===== src/rtl/regfile_wb_arb_pkg.sv =====
// Shared constants and types for the register file writeback arbiter.
// Requester indices, default sizing, grant index type and the x0 address.
package regfile_wb_arb_pkg;

  localparam int DEF_NUM_REQ = 3;
  localparam int DEF_ADDR_W  = 5;

  localparam int REQ_ALU = 0;
  localparam int REQ_LSU = 1;
  localparam int REQ_MDU = 2;

  typedef logic [$clog2(DEF_NUM_REQ)-1:0] req_idx_t;

  localparam logic [DEF_ADDR_W-1:0] X0_ADDR = '0;

endpackage


===== src/rtl/regfile_wb_arb_if.sv =====
// Writeback request bundle: per-requester valid/addr/data and ready.
// master = requester side, slave = arbiter side.
interface regfile_wb_arb_if #(
  parameter int DATA_WIDTH         = 32,
  parameter int REG_MEM_ADDR_WIDTH = 5,
  parameter int NUM_REQ            = 3
);

  logic [NUM_REQ-1:0]                         req_valid_i;
  logic [NUM_REQ-1:0][REG_MEM_ADDR_WIDTH-1:0] req_addr_i;
  logic [NUM_REQ-1:0][DATA_WIDTH-1:0]         req_data_i;
  logic [NUM_REQ-1:0]                         req_ready_o;

  modport master (
    output req_valid_i,
    output req_addr_i,
    output req_data_i,
    input  req_ready_o
  );

  modport slave (
    input  req_valid_i,
    input  req_addr_i,
    input  req_data_i,
    output req_ready_o
  );

endinterface


===== src/rtl/regfile_wb_arbiter_rr_arbiter.sv =====
// Generic round-robin arbiter: req vector in, one-hot grant + index out.
// Ports: clk, rst, req_i, gnt_o, gnt_idx_o, gnt_vld_o. Owns rr_ptr.
module rr_arbiter #(
  parameter int NUM_REQ = 3
) (
  input  logic                       clk,
  input  logic                       rst,
  input  logic [NUM_REQ-1:0]         req_i,
  output logic [NUM_REQ-1:0]         gnt_o,
  output logic [$clog2(NUM_REQ)-1:0] gnt_idx_o,
  output logic                       gnt_vld_o
);

  localparam int IW = $clog2(NUM_REQ);

  logic [IW-1:0] rr_ptr;
  logic [IW-1:0] ptr_nxt;
  int            idx;

  always_comb begin
    gnt_o     = '0;
    gnt_idx_o = '0;
    gnt_vld_o = 1'b0;
    idx       = 0;
    for (int k = 0; k < NUM_REQ; k++) begin
      idx = int'(rr_ptr) + k;
      if (idx >= NUM_REQ) idx = idx - NUM_REQ;
      if (!gnt_vld_o && req_i[idx]) begin
        gnt_vld_o  = 1'b1;
        gnt_o[idx] = 1'b1;
        gnt_idx_o  = IW'(idx);
      end
    end
  end

  always_comb begin
    if (gnt_idx_o == IW'(NUM_REQ - 1))
      ptr_nxt = '0;
    else
      ptr_nxt = gnt_idx_o + IW'(1);
  end

  always_ff @(posedge clk or posedge rst) begin
    if (rst)
      rr_ptr <= '0;
    else if (gnt_vld_o)
      rr_ptr <= ptr_nxt;
  end

endmodule


===== src/rtl/regfile_wb_arbiter.sv =====
// Shares the register file write port among NUM_REQ writeback requesters.
// Ports: clk, rst, req (slave bundle), wr_en/addr/data, grant_id;
// REGFILE_WB_ARB_STATS_EN adds stall_cnt_o and conflict_o.
module regfile_wb_arbiter
  import regfile_wb_arb_pkg::*;
#(
  parameter int DATA_WIDTH         = 32,
  parameter int REG_MEM_ADDR_WIDTH = 5,
  parameter int NUM_REQ            = DEF_NUM_REQ
) (
  input  logic                          clk,
  input  logic                          rst,
  regfile_wb_arb_if.slave               req,
  output logic                          wr_en_o,
  output logic [REG_MEM_ADDR_WIDTH-1:0] wr_addr_o,
  output logic [DATA_WIDTH-1:0]         wr_data_o,
`ifdef REGFILE_WB_ARB_STATS_EN
  output logic [NUM_REQ-1:0][15:0]      stall_cnt_o,
  output logic                          conflict_o,
`endif
  output logic [$clog2(NUM_REQ)-1:0]    grant_id_o
);

  localparam logic [REG_MEM_ADDR_WIDTH-1:0] X0 =
    REG_MEM_ADDR_WIDTH'(X0_ADDR);

  logic [NUM_REQ-1:0]         real_req;
  logic [NUM_REQ-1:0]         x0_req;
  logic [NUM_REQ-1:0]         gnt;
  logic [$clog2(NUM_REQ)-1:0] gnt_idx;
  logic                       gnt_vld;

  // x0 writes are acked and dropped without touching the port.
  always_comb begin
    real_req = '0;
    x0_req   = '0;
    for (int i = 0; i < NUM_REQ; i++) begin
      if (req.req_valid_i[i] && !rst) begin
        if (req.req_addr_i[i] == X0) x0_req[i]   = 1'b1;
        else                         real_req[i] = 1'b1;
      end
    end
  end

  rr_arbiter #(
    .NUM_REQ (NUM_REQ)
  ) u_rr (
    .clk       (clk),
    .rst       (rst),
    .req_i     (real_req),
    .gnt_o     (gnt),
    .gnt_idx_o (gnt_idx),
    .gnt_vld_o (gnt_vld)
  );

  assign req.req_ready_o = x0_req | gnt;
  assign wr_en_o         = gnt_vld;
  assign grant_id_o      = gnt_idx;

  always_comb begin
    wr_addr_o = '0;
    wr_data_o = '0;
    for (int i = 0; i < NUM_REQ; i++) begin
      if (gnt[i]) begin
        wr_addr_o = req.req_addr_i[i];
        wr_data_o = req.req_data_i[i];
      end
    end
  end

`ifdef REGFILE_WB_ARB_STATS_EN
  int unsigned n_real;

  always_comb begin
    n_real = 0;
    for (int i = 0; i < NUM_REQ; i++)
      n_real = n_real + 32'(real_req[i]);
    conflict_o = (n_real >= 2);
  end

  always_ff @(posedge clk or posedge rst) begin
    if (rst) begin
      stall_cnt_o <= '0;
    end else begin
      for (int i = 0; i < NUM_REQ; i++) begin
        if (real_req[i] && !gnt[i] &&
            stall_cnt_o[i] != 16'hFFFF)
          stall_cnt_o[i] <= stall_cnt_o[i] + 16'd1;
      end
    end
  end
`endif

endmodule


===== src/flat_wrapper.sv =====
// flat-port wrapper written by rule: the top's interface ports become plain ports
module regfile_wb_arbiter_flat import regfile_wb_arb_pkg::*;
#(
  parameter int DATA_WIDTH         = 32,
  parameter int REG_MEM_ADDR_WIDTH = 5,
  parameter int NUM_REQ            = DEF_NUM_REQ
)
  (clk, rst, wr_en_o, wr_addr_o, wr_data_o, grant_id_o, req_req_valid_i, req_req_addr_i, req_req_data_i, req_req_ready_o);
  regfile_wb_arb_if #(.DATA_WIDTH(DATA_WIDTH), .REG_MEM_ADDR_WIDTH(REG_MEM_ADDR_WIDTH), .NUM_REQ(NUM_REQ)) req_i ();
  input  logic clk;
  input  logic rst;
  output logic wr_en_o;
  output logic [REG_MEM_ADDR_WIDTH-1:0] wr_addr_o;
  output logic [DATA_WIDTH-1:0] wr_data_o;
  output logic [$clog2(NUM_REQ)-1:0] grant_id_o;
  input wire logic [$bits(req_i.req_valid_i)-1:0] req_req_valid_i;
  input wire logic [$bits(req_i.req_addr_i)-1:0] req_req_addr_i;
  input wire logic [$bits(req_i.req_data_i)-1:0] req_req_data_i;
  output wire logic [$bits(req_i.req_ready_o)-1:0] req_req_ready_o;
  assign req_i.req_valid_i = req_req_valid_i;
  assign req_i.req_addr_i = req_req_addr_i;
  assign req_i.req_data_i = req_req_data_i;
  assign req_req_ready_o = req_i.req_ready_o;
  regfile_wb_arbiter #(.DATA_WIDTH(DATA_WIDTH), .REG_MEM_ADDR_WIDTH(REG_MEM_ADDR_WIDTH), .NUM_REQ(NUM_REQ)) u_core (.clk(clk), .rst(rst), .req(req_i), .wr_en_o(wr_en_o), .wr_addr_o(wr_addr_o), .wr_data_o(wr_data_o), .grant_id_o(grant_id_o));
endmodule

===== config.mk =====
export PLATFORM = asap7
export DESIGN_NAME = regfile_wb_arbiter_flat
export DESIGN_NICKNAME = d
export VERILOG_FILES = /design/src/rtl/regfile_wb_arb_pkg.sv /design/src/rtl/regfile_wb_arb_if.sv /design/src/rtl/regfile_wb_arbiter_rr_arbiter.sv /design/src/rtl/regfile_wb_arbiter.sv /design/src/flat_wrapper.sv
export SDC_FILE = /design/constraint.sdc
export NUM_CORES = 1
export LEC_CHECK = 0
export ABC_AREA = 1
export BUFFER_PORTS_ARGS = -buffer_cell BUFx2_ASAP7_75t_R
export CAP_MARGIN = 20
export CORE_MARGIN = 1
export CORE_UTILIZATION = 44
export CORNER = BC
export DETAILED_ROUTE_END_ITERATION = 12
export PLACE_DENSITY = 0.95
export SYNTH_ARGS = -nofsm -noshare
export SYNTH_HDL_FRONTEND = slang
export SYNTH_SLANG_ARGS = --single-unit

===== constraint.sdc =====
# times in ps, capacitances in fF
create_clock -name clk -period 320 [get_ports clk]
set_clock_uncertainty 15 [all_clocks]
set_input_delay 48 -clock clk [delete_from_list [all_inputs] [get_ports clk]]
set_output_delay 48 -clock clk [all_outputs]
set_load 1 [all_outputs]

After elaboration in Yosys (flattened, before gate mapping)
Index checks and enable logic that the tools add are counted.
- add/sub/neg operators: 6
- magnitude comparators: 9
- equality and inequality tests: 1
- mux-type cells: 46
- bitwise logic cells: 3
- reduce and logical (&&, ||, !) cells: 14
- operator list (kind ; count):
    32-bit 2-to-1 mux ; 6
    32-bit by 1-bit greater-or-equal comparator with 1-bit output, second input constant ; 3
    32-bit by 4-bit < comparator with 1-bit output, second input constant ; 3
    1-bit 2-to-1 mux ; 24
    5-bit logical NOT ; 3
    5-bit 2-to-1 mux ; 3
    3-bit 2-to-1 mux ; 3
    3-bit OR ; 3
    1-bit logical AND ; 8
    2-bit 2-to-1 mux ; 4
    3-bit by 2-bit subtractor with 4-bit output, second input constant ; 2
    1-bit binary-select mux with 2-bit select ; 3
    1-bit demux with 2-bit select ; 3
    3-bit by 2-bit greater-or-equal comparator with 1-bit output, second input constant ; 2
    2-bit by 1-bit adder with 3-bit output, second input constant ; 1
    2-bit by 2-bit adder with 3-bit output, second input constant ; 1
    1-bit logical NOT ; 3
    2-bit by 2-bit subtractor with 3-bit output, second input constant ; 1
    2-bit by 1-bit adder with 2-bit output, second input constant ; 1
    2-bit equality test, second input constant ; 1
    2-bit greater-or-equal comparator, second input constant ; 1
- bits in registers: 2
- input port bits: 116
- output and inout bits: 43

Depth between registers and ports, before layout
Gate-level depths: netlist (run 1).
- depth after elaboration: 16
- gate-level depth with buffers: 12
- gate-level depth less buffers: 10

By module
From an unflattened synthesis (run 1), not the netlist that was laid out.
- cells, all modules: 238
- area total of the unflattened synthesis: 24.349 um^2
- by module, submodules not included (module ; instances ; cells an instance ; area each (um^2)):
    regfile_wb_arbiter ; 1 ; 192 ; 19.479
    rr_arbiter ; 1 ; 46 ; 4.870

Worst setup path after synthesis (run 1)
Ideal clock, no wire load.
- path kind: register to output
- start: register u_core.u_rr.rr_ptr[1]
- end: output port grant_id_o[0]
- arrival: 213.9 ps
- setup slack: 43.1 ps
- stages on the path, launching flop included: 13
- buffers on the path: 2
- path through: DFFASRHQNx1 > INVx2 > NOR2x2 > NOR2x2 > NAND2x1 > NAND2x1 > NOR2x1 > NAND2x1 > OAI21x1 > BUFx6f > NOR2x1 > INVx1 > BUFx2
- longest elaborated chain between the ends: 12
- ends and longest elaborated chain (what ; line ; text):
    start, declared ; regfile_wb_arbiter_rr_arbiter.sv:16 ; logic [IW-1:0] rr_ptr;
    start signal, assigned ; regfile_wb_arbiter_rr_arbiter.sv:47 ; rr_ptr <= ptr_nxt;
    branches (longest 11 deep; another with 3-bit by 2-bit subtractor with 4-bit output) ; n/a ;
    2-bit 2-to-1 mux * ; regfile_wb_arbiter_rr_arbiter.sv:28 ; if (!gnt_vld_o && req_i[idx]) begin
    end, declared ; flat_wrapper.sv:15 ; output logic [$clog2(NUM_REQ)-1:0] grant_id_o;
Every way passes the cells marked *. The select of a mux whose other input is x is not followed.

Worst setup path in the final report (run 1)
- start: register u_core.u_rr.rr_ptr[1]
- end: output port grant_id_o[1]
The elaborated chain is that of the path after synthesis.

==> impl_results.md, run 1 <==
- Clock Power Share: 0.025
- R2R Setup Slk: just over 80 ps
- Post-DR vias/cell: approximately 6.7
- Pre-CTS setup slack: around 12 ps
- Util after Layout: 0.682
- Core area: 62.6 sq um
- CTS Hold Bufs: 0
- Final setup viols: 0
- Vias in the first global route: around 3200
- Largest register FFs: 2
- Worst skew pair latency: ~24 ps
- Largest net degree at the start of global routing: 39
- Fin nets: about 520
- Psw: 0.358 mW
- Cells on worst reg2reg path: 11
- Reg-to-reg endpoint: u_core.u_rr.rr_ptr[1]$_DFFE_PP0P_
- Initial Utilization: 0.457
- WL final: about 940 microns
- Final ANT Viol Nets: 0
- P_leak: around 29 nW
- Pint: 0.356 mW
- Sw Share: 0.501
- Gate power share: 0.948
- Die Y: between 10 and 15 microns
- Synth Warn #: 1
- Largest cells by area after synthesis: OAI21x1 47%, NAND3x1 21%, BUFx12f 3.7%
- Total power: just over 0.7 mW
- First-pass GRT wire length: 1450 microns
- Reg power frac: 0.028
- Clk buf depth: 2
- Distinct cells, synth: 27
- Max VDD drop: 4230 uV
- Max Cap Violations: 0
- CP Launch Type: flip-flop
- Non-Filler Instances: between 400 and 500
- Final Cycle Share: 0.994
- Gate Count Post-Synth: 238
- Worst setup EP type: primary output
- Maximum operating frequency: 3140 MHz
- DPL Wire Length: approximately 740 microns
- Status: finished, final reports clean
- Worst hold path class: in -> async
- Total grt overflow: 0
- Sequential share of the synthesized area: 0.0265
- Num CTS Buffers: 3
- H-tree depth: 1
- Row count: 29
- Max FO, Critical Path: 38
- Post-Syn Area: ~29 sq um
- DRT iter0 DRCs: 48
- Initial DRT Pass Iterations: 3
- Pwr per Cell Area: approximately 17000 nW/um^2
- WP data arrival: 255 ps
- Top Registers: u_core.u_rr.rr_ptr: 2 flops
- Avg Inst Size Synth: 0.120 sq um
- Synth top area share: 0.469
- Total GRT Usage: 0.110
- Final Hold Viols: 0
- Clk slew on worst S/H paths: 5 ps
- Area delta synth->final: 49.2%
- Die Wd: a little over 10 microns
- DR WL/cell: ~2.1 microns
- Via count: about 3000
- # DRC: 0
- Port Buffer Count: 158
- Final GP Congestion: around 0.53
- CTS root buf: BUFx2
- Max-slew violations: 0
- R2R Path Start: u_core.u_rr.rr_ptr[1]$_DFFE_PP0P_
- Antenna cells: 0
- Die area: approximately 100 sq um
- Tmin final: between 300 and 400 ps
- CP Data Required Time: about 260 ps
- Post-synth top area cell: OAI21x1
- Inst Count DP: approximately 440
- Clk sinks: 2
- IO Pins: about 160
- Seq cells post-synth: 2
- Slew @ Worst Pin: 94.0 ps
- Setup WS post-layout: 1.86 ps
- Worst slew margin: 0.706
- Unrepaired setup endpoints after global routing: true
- Fill cells: 348
- Setup CP Type: reg -> out
- Largest Register: u_core.u_rr.rr_ptr
- Share of cells above drive strength 1: 0.513
- CTS tree: done
## through the flow
stage,area [sq um],hold WS [ps],setup TNS (ps)
final,42.6,9.40,0
after CTS,41.9,9.30,0
after global routing,42.6,9.64,-42.9
after global placement,40.2,35.4,0
after floorplan,28.6,19.8,0
after detailed placement,40.2,35.7,0
## worst max path at each step
| stage | startpoint | end | slack, ps |
|---|---|---|---|
| final | u_core.u_rr.rr_ptr[1]$_DFFE_PP0P_ | grant_id_o[1] | 2 |
| after global routing | u_core.u_rr.rr_ptr[1]$_DFFE_PP0P_ | wr_data_o[11] | -3 |
| after CTS | u_core.u_rr.rr_ptr[1]$_DFFE_PP0P_ | req_req_ready_o[1] | 0.3 |
| after detailed placement | rst | wr_data_o[7] | 12 |
| after global placement | rst | wr_data_o[5] | 16 |
| after floorplan | u_core.u_rr.rr_ptr[1]$_DFFE_PP0P_ | grant_id_o[0] | 43 |
## layout make-up
| class | instances | area, sq um | share of cell area |
|---|---|---|---|
| Tap cell | 58 | 1.69 | 0.0397 |
| Timing Repair Buffer | 183 | 14.8 | 0.347 |
| Inverter | 14 | 0.685 | 0.0161 |
| Clock buffer | 3 | 0.219 | 0.00513 |
| Tie cell | 2 | 0.0875 | 0.00205 |
| Multi-Input combinational cell | 196 | 24.4 | 0.572 |
| Sequential cell | 2 | 0.758 | 0.0178 |
## metal layers
layer | global-route usage | routed length (microns) | vias up | share of wire
M7 | 0 | 0 | - | 0
M2 | 0.230 | 275 | 1544 | 0.29
M4 | 0.0268 | 126 | 105 | 0.13
M3 | 0.218 | 441 | 252 | 0.47
M5 | 0.0609 | 95 | 2 | 0.10
M1 | - | - | 1172 | -
M6 | 0 | 0 | 0 | 0
## power by group through the flow
stage | Clock [mW] | Combinational, mW | Sequential, mW
after global placement | 0 | 0.582 | 0.0226
final | 0.0176 | 0.677 | 0.0197
after detailed placement | 0 | 0.589 | 0.0230
after CTS | 0.0178 | 0.650 | 0.0212
after global routing | 0.0182 | 0.703 | 0.0199
after floorplan | 0 | 0.442 | 0.0222
## critical path, cell delays in order, from the launching register on
cell	delay [ps]
DFFASRHQNx1	48
INVx2	13
NOR2x2	16
BUFx6f	17
INVx1	9
AND5x1	32
BUFx6f	27
NOR2x2	21
INVx1	9
BUFx2	14
## synth_stat cells (all sizes together)
master     count
OAI21        115
NAND3         38
BUF           25
NAND2         15
INV           14
NOR2           9
NOR3           4
AND2           3
AND5           3
AOI21          3
AO21           2
DFFASRHQN      2
AOI22          1
OA21           1
OR2            1
OR4            1
TIEHI          1
## layout by cell type, fill, tap and decap left out, drive strengths merged
cell,synthesis,final
NOR3,4,4
OA21,1,1
NOR2,9,9
BUF,25,186
AND2,3,3
AOI22,1,1
AOI21,3,3
OR2,1,1
AO21,2,2
AND5,3,3
NAND2,15,15
TIEHI,1,2
OR4,1,1
INV,14,14
DFFASRHQN,2,2
OAI21,115,115
NAND3,38,38
## cells by family (layout without fill, tap and decap cells)
logic type	Yosys count	count (layout)	share of synthesized area
compound gates	122	122	0.496
buf+inv	39	200	0.126
flops	2	2	0.0265
other cells	1	2	0.00153
simple gates	74	74	0.349
## repair_timing
item	CTS	global route
setup buffers	5	5
endpoints found under the setup margin	39	41
gates resized for setup	17	6
pin swaps	5	6
gates cloned	4	0
(Power assumes the default switching activity.)
==> inputs of run 2 (changes only) <==
--- a/config.mk
+++ b/config.mk
@@ -9,10 +9,10 @@
 export BUFFER_PORTS_ARGS = -buffer_cell BUFx2_ASAP7_75t_R
 export CAP_MARGIN = 20
 export CORE_MARGIN = 1
-export CORE_UTILIZATION = 44
+export CORE_UTILIZATION = 35
 export CORNER = BC
 export DETAILED_ROUTE_END_ITERATION = 12
-export PLACE_DENSITY = 0.95
+export PLACE_DENSITY = 0.81
 export SYNTH_ARGS = -nofsm -noshare
 export SYNTH_HDL_FRONTEND = slang
 export SYNTH_SLANG_ARGS = --single-unit
==> run 2 against run 1 <==
Via count down 2.7%. Global-route usage is 2.6 points lower. Die area up 20%. Critical path depth is 2 higher. Sequential share of layout area about the same. Worst hold slack better by 0.22 ps. Utilization down 16 points. Worst setup slack better by 4.9 ps. Critical path type unchanged. Largest cell class unchanged.
==> impl_results.md, run 2 (synthesized netlist as in run 1, its figures left out) <==
- DRT iter0 DRCs: between 50 and 60
- CTS Hold Bufs: 0
- Commonest non-fill, non-tap cells in the layout: 161 x BUFx2, 115 x OAI21x1, 38 x NAND3x1
- Top Registers: u_core.u_rr.rr_ptr: 2 flops
- Max VDD drop: approximately 4100 uV
- Via count: 2991
- First-pass GRT wire length: about 1400 microns
- Tmin final: 313 ps
- Largest Register: u_core.u_rr.rr_ptr
- Initial DRT Pass Iterations: 2
- Num CTS Buffers: 3
- DPL Wire Length: 737 microns
- CTS tree: done
- Worst slew margin: 0.795
- Worst skew pair latency: between 20 and 25 ps
- CP Launch Type: flip-flop
- Max-slew violations: 0
- Slew @ Worst Pin: 65.5 ps
- Die Wd: about 11 microns
- Final Hold Viols: 0
- M2 wire length: approximately 280 microns
- Vias in the first global route: approximately 3100
- Total grt overflow: 0
- Total GRT Usage: 0.0845
- Max FO, Critical Path: 25
- Antenna cells: 0
- Die area: between 100 and 150 sq um
- Final TNS setup: 0 ps
- WL final: between 800 and 900 microns
- Share of cells above drive strength 1: 0.504
- Pwr per Cell Area: approximately 16000 nW/um^2
- Final GP Congestion: approximately 0.56
- IO Pins: 159
- Core area: roughly 80 sq um
- Final ANT Viol Nets: 0
- Final setup viols: 0
- Largest register FFs: 2
- Status: finished, final reports clean
- Post-DR vias/cell: roughly 6.5
- Largest net degree at the start of global routing: 26
- M3 wire length: approximately 400 microns
- Max Cap Violations: 0
- Initial Utilization: 0.358
- P_leak: 27.8 nW
- Row count: 33
- Setup WS post-layout: 6.72 ps
- Final Cycle Share: 0.979
- CP Data Required Time: around 260 ps
- # DRC: 0
- Clk slew on worst S/H paths: approximately 5.3 ps
- Fill cells: ~440
- Worst hold path class: in -> async
- Worst setup EP type: primary output
- WP data arrival: approximately 250 ps
- CTS root buf: BUFx2
- Maximum operating frequency: roughly 3200 MHz
- Setup CP Type: reg -> out
- DR WL/cell: roughly 1.9 microns
- Most common cell after layout, fill and taps aside: BUFx2
- Die Y: around 11 microns
- H-tree depth: 1
- Non-Filler Instances: roughly 460
- Port Buffer Count: around 160
- Pre-CTS setup slack: approximately 16 ps
- Routed wl M4: roughly 110 microns
- Area delta synth->final: 47.1%
- Clk buf depth: 2
- Inst Count DP: approximately 450
- Clk sinks: 2
- Fin nets: around 520
-- run 2: stage by stage --
stage	hold WS, ps	instance area (sq um)	utilization	power [mW]
floorplan	19.8	28.6	-	0.464
global placement	35.4	40.8	0.510	0.613
detailed placement	35.5	40.8	0.510	0.619
CTS	9.20	41.3	0.517	0.648
global route	9.26	42.0	0.526	0.699
finish	9.62	42.0	0.526	0.670
-- run 2: final timing paths --
kind,startpoint,end,slack (ps),cells after the start
worst max-delay path,u_core.u_rr.rr_ptr[0]$_DFFE_PP0P_,wr_data_o[0],7,11
worst min-delay path,rst,u_core.u_rr.rr_ptr[1]$_DFFE_PP0P_,10,2
worst max register to register,u_core.u_rr.rr_ptr[0]$_DFFE_PP0P_,u_core.u_rr.rr_ptr[1]$_DFFE_PP0P_,89,10
worst min register to register,u_core.u_rr.rr_ptr[1]$_DFFE_PP0P_,u_core.u_rr.rr_ptr[1]$_DFFE_PP0P_,42,3
max in group asynchronous,rst,u_core.u_rr.rr_ptr[0]$_DFFE_PP0P_,268,2
min in group clk,u_core.u_rr.rr_ptr[1]$_DFFE_PP0P_,u_core.u_rr.rr_ptr[1]$_DFFE_PP0P_,42,3
-- run 2: what timing repair did --
item / 4_1_cts / 5_1_grt
endpoints found under the setup margin: 41 / 41
pin swaps: 1 / 3
setup buffers: 2 / 7
resized for setup: 3 / 1
-- run 2: cell type report --
cell class,instances,area (sq um),area share
Multi-Input combinational cell,196,24.3,0.578
Timing Repair Buffer,180,14.1,0.335
Tap cell,66,1.92,0.0458
Sequential cell,2,0.758,0.0180
Inverter,14,0.685,0.0163
Clock buffer,3,0.219,0.00520
Tie cell,2,0.0875,0.00208
-- run 2: critical path, cell delays in order (launching register included) --
cell,delay (ps)
DFFASRHQNx1,51
INVx2,15
NOR2x2,11
BUFx3,17
AND2x2,19
NOR2x1,10
NAND2x1,11
OAI21x1,15
BUFx10,22
OAI21x1,14
NAND3x1,10
BUFx2,16
-- run 2: per-layer routing --
metal / up-vias / track usage / part of all wire
M1: 1166 / - / -
M7: - / 0 / 0
M3: 234 / 0.162 / 0.45
M5: 0 / 0.0447 / 0.093
M2: 1498 / 0.181 / 0.32
M4: 93 / 0.0246 / 0.13
M6: 0 / 0 / 0
-- run 2: power by group --
| part | total, mW | internal [mW] | switching (mW) |
|---|---|---|---|
| clock | 0.0173 | 0.0122 | 0.00505 |
| combinational | 0.632 | 0.300 | 0.332 |
| sequential | 0.0205 | 0.0154 | 0.00510 |
==> inputs of run 3 (changes only) <==
--- a/config.mk
+++ b/config.mk
@@ -12,7 +12,7 @@
 export CORE_UTILIZATION = 35
 export CORNER = BC
 export DETAILED_ROUTE_END_ITERATION = 12
-export PLACE_DENSITY = 0.81
+export PLACE_DENSITY = 0.84
 export SYNTH_ARGS = -nofsm -noshare
 export SYNTH_HDL_FRONTEND = slang
 export SYNTH_SLANG_ARGS = --single-unit
==> constraint.sdc (replaced) <==
# times in ps, capacitances in fF
create_clock -name clk -period 250 [get_ports clk]
set_clock_uncertainty 15 [all_clocks]
set_input_delay 37.5 -clock clk [delete_from_list [all_inputs] [get_ports clk]]
set_output_delay 37.5 -clock clk [all_outputs]
set_load 1 [all_outputs]
==> run 3 against run 2 <==
The run now ends with setup timing unresolved. Non-clock buffer count rose by 37. Die area stayed put. Global-route usage grew 0.76 points.
==> impl_results.md, run 3 (synthesized netlist as in run 1, its figures left out) <==
- Status: complete, but fails checks
- Failing checks: setup timing
- Port Buffer Count: ~160
- Total power: just under 1 mW
- Die Y: around 11 microns
- Busiest grt layer: M2
- GR Util M3: 0.185
- Final GP Congestion: between 0.5 and 0.6
- Hold_ws: approximately 12 ps
- IO Pins: between 150 and 200
- Clk slew on worst S/H paths: 6 ps
- Cells on worst reg2reg path: 12
- CTS root buf: BUFx2
- R2R Path Start: u_core.u_rr.rr_ptr[0]$_DFFE_PP0P_
- Pint: between 0.5 and 0.6 mW
- Worst hold path class: in -> async
- CTS Hold Bufs: 0
- Initial DRT Pass Iterations: 2
- Unrepaired setup endpoints after global routing: true
- Reg power frac: 0.027
- Clk sinks: 2
- M2 Track Usage GR: 0.187
- Vias in the first global route: around 3200
- Antenna cells: 0
- Final Hold Viols: 0
- Slew @ Worst Pin: between 50 and 60 ps
- First-pass GRT wire length: approximately 1500 microns
- Total grt overflow: 0
- Num CTS Buffers: 3
- Final Cycle Share: 1.19
- Die Wd: 11.0 microns
- Row count: 33
- Max-slew violations: 0
- DRT iter0 DRCs: 9
- Reg-to-reg endpoint: u_core.u_rr.rr_ptr[1]$_DFFE_PP0P_
- Clock Power Share: 0.023
- Maximum operating frequency: between 3000 and 4000 MHz
- Commonest non-fill, non-tap cells in the layout: 155 x BUFx2, 115 x OAI21x1, 46 x BUFx3
- Max FO, Critical Path: 7
- Gate power share: 0.951
- Fill cells: 404
- DPL Wire Length: ~800 microns
- Initial Utilization: 0.358
- Non-Filler Instances: 500
- Clk buf depth: 2
- Total GRT Usage: 0.0920
- Tmin final: around 300 ps
- Final ANT Viol Nets: 0
- CP Launch Type: flip-flop
- Setup CP Type: reg -> out
- R2R Setup Slk: 1 ps
- WL final: 957 microns
- Worst slew margin: 0.843
- Fin nets: approximately 550
- Post-DR vias/cell: ~6.3
- CP cell instances: INVx2 -> NOR2x2 -> BUFx3 -> AND2x2 -> NOR2x1 -> NAND2x1 -> OAI21x1 -> BUFx6f -> BUFx12f -> OAI21x1 -> NAND3x1 -> BUFx2
- Top Registers: u_core.u_rr.rr_ptr: 2 flops
- Final setup viols: 43
- Largest net degree at the start of global routing: 25
- CP dominant cell by count: OAI21x1
- Pwr per Cell Area: around 21000 nW/um^2
- Core area: about 80 sq um
- Sw Share: 0.478
- Inst Count DP: around 490
- M4 Use GR: 0.0289
- Max Cap Violations: 0
- DR WL/cell: 1.91 microns
- Max VDD drop: approximately 5000 uV
- Setup WS post-layout: -48.7 ps
- CP max stage cell: DFFASRHQNx1
- Worst path max stage delay: around 52 ps
- Final TNS setup: -1938 ps
- Largest Register: u_core.u_rr.rr_ptr
- Most common cell after layout, fill and taps aside: BUFx2
- # DRC: 0
- Largest register FFs: 2
- H-tree depth: 1
- Util after Layout: 0.583
- Via count: ~3100
- Die area: between 100 and 150 sq um
- WP data arrival: 246 ps
- Worst skew pair latency: 24 ps
- Share of cells above drive strength 1: 0.555
- P_leak: about 32 nW
- CTS tree: done
- Area delta synth->final: 63.1%
- Worst setup EP type: primary output
- CP Data Required Time: 198 ps
- Psw: roughly 0.47 mW
==> run 3: cell count changes in the layout (fill, tap and decap cells not counted), moves of 2 or more <==
cell     before  now
BUFx3        13   46
BUFx2       161  155
BUFx6f        7   12
BUFx12f       0    3
NAND2x1      11    9
NAND2x2       4    6
==> run 3: metal layers <==
layer / up-vias / wire length [microns] / share of wire
M1: 1240 / - / -
M2: 1558 / 300 / 0.31
M3: 241 / 450 / 0.47
M4: 100 / 121 / 0.13
M5: 0 / 86 / 0.090
M6: 0 / 0 / 0
M7: - / 0 / 0
==> run 3: area by class of cell <==
| cell class | count | area, sq um | area share |
|---|---|---|---|
| repair buffers | 217 | 18.3 | 0.392 |
| multi-input cells | 196 | 24.6 | 0.529 |
| clock buffers | 3 | 0.219 | 0.00469 |
| inverters | 14 | 0.685 | 0.0147 |
| flip-flops and latches | 2 | 0.758 | 0.0163 |
| tie cells | 2 | 0.0875 | 0.00188 |
| well taps | 66 | 1.92 | 0.0413 |
==> run 3: through the flow <==
stage	setup slack (ps)	cell area [sq um]
floorplan	-14.7	28.7
global placement	-25.2	44.0
detailed placement	-27.9	44.0
CTS	-46.0	45.7
global route	-56.2	46.6
finish	-48.7	46.6
==> run 3: how the worst max path moves through the flow <==
stage                          to  cells after the start                         startpoint  slack (ps)
finish               wr_data_o[8]                     12  u_core.u_rr.rr_ptr[0]$_DFFE_PP0P_         -49
global route        wr_data_o[30]                     12  u_core.u_rr.rr_ptr[0]$_DFFE_PP0P_         -56
CTS                 wr_data_o[17]                     12  u_core.u_rr.rr_ptr[0]$_DFFE_PP0P_         -46
detailed placement  wr_data_o[11]                     12                                rst         -28
global placement    wr_data_o[12]                     12                                rst         -25
floorplan           grant_id_o[0]                     12  u_core.u_rr.rr_ptr[1]$_DFFE_PP0P_         -15
==> run 3: power groups by stage <==
stage	clock network, mW	registers (mW)	logic (mW)
6_report	0.0224	0.0264	0.939
3_5_place_dp	0	0.0266	0.836
4_1_cts	0.0225	0.0265	0.909
2_1_floorplan	0	0.0284	0.568
3_3_place_gp	0	0.0263	0.828
5_1_grt	0.0232	0.0267	0.975
==> run 3: repair_timing <==
item / 4_1_cts / 5_1_grt
endpoints found under the setup margin: 43 / 43
pin swaps: 5 / 6
gates resized for setup: 19 / 10
gates cloned: 3 / 1
setup buffers: 5 / 4
hold endpoints to repair: 0 / 0
==> run 3: worst max-delay path: cells and delay by family (launching register included) <==
family                 cells  cell delay, ps
buffers and inverters      5              81
AOI/OAI and AO/OA          2              23
DFF                        1              52
and+or+nand+nor            5              61
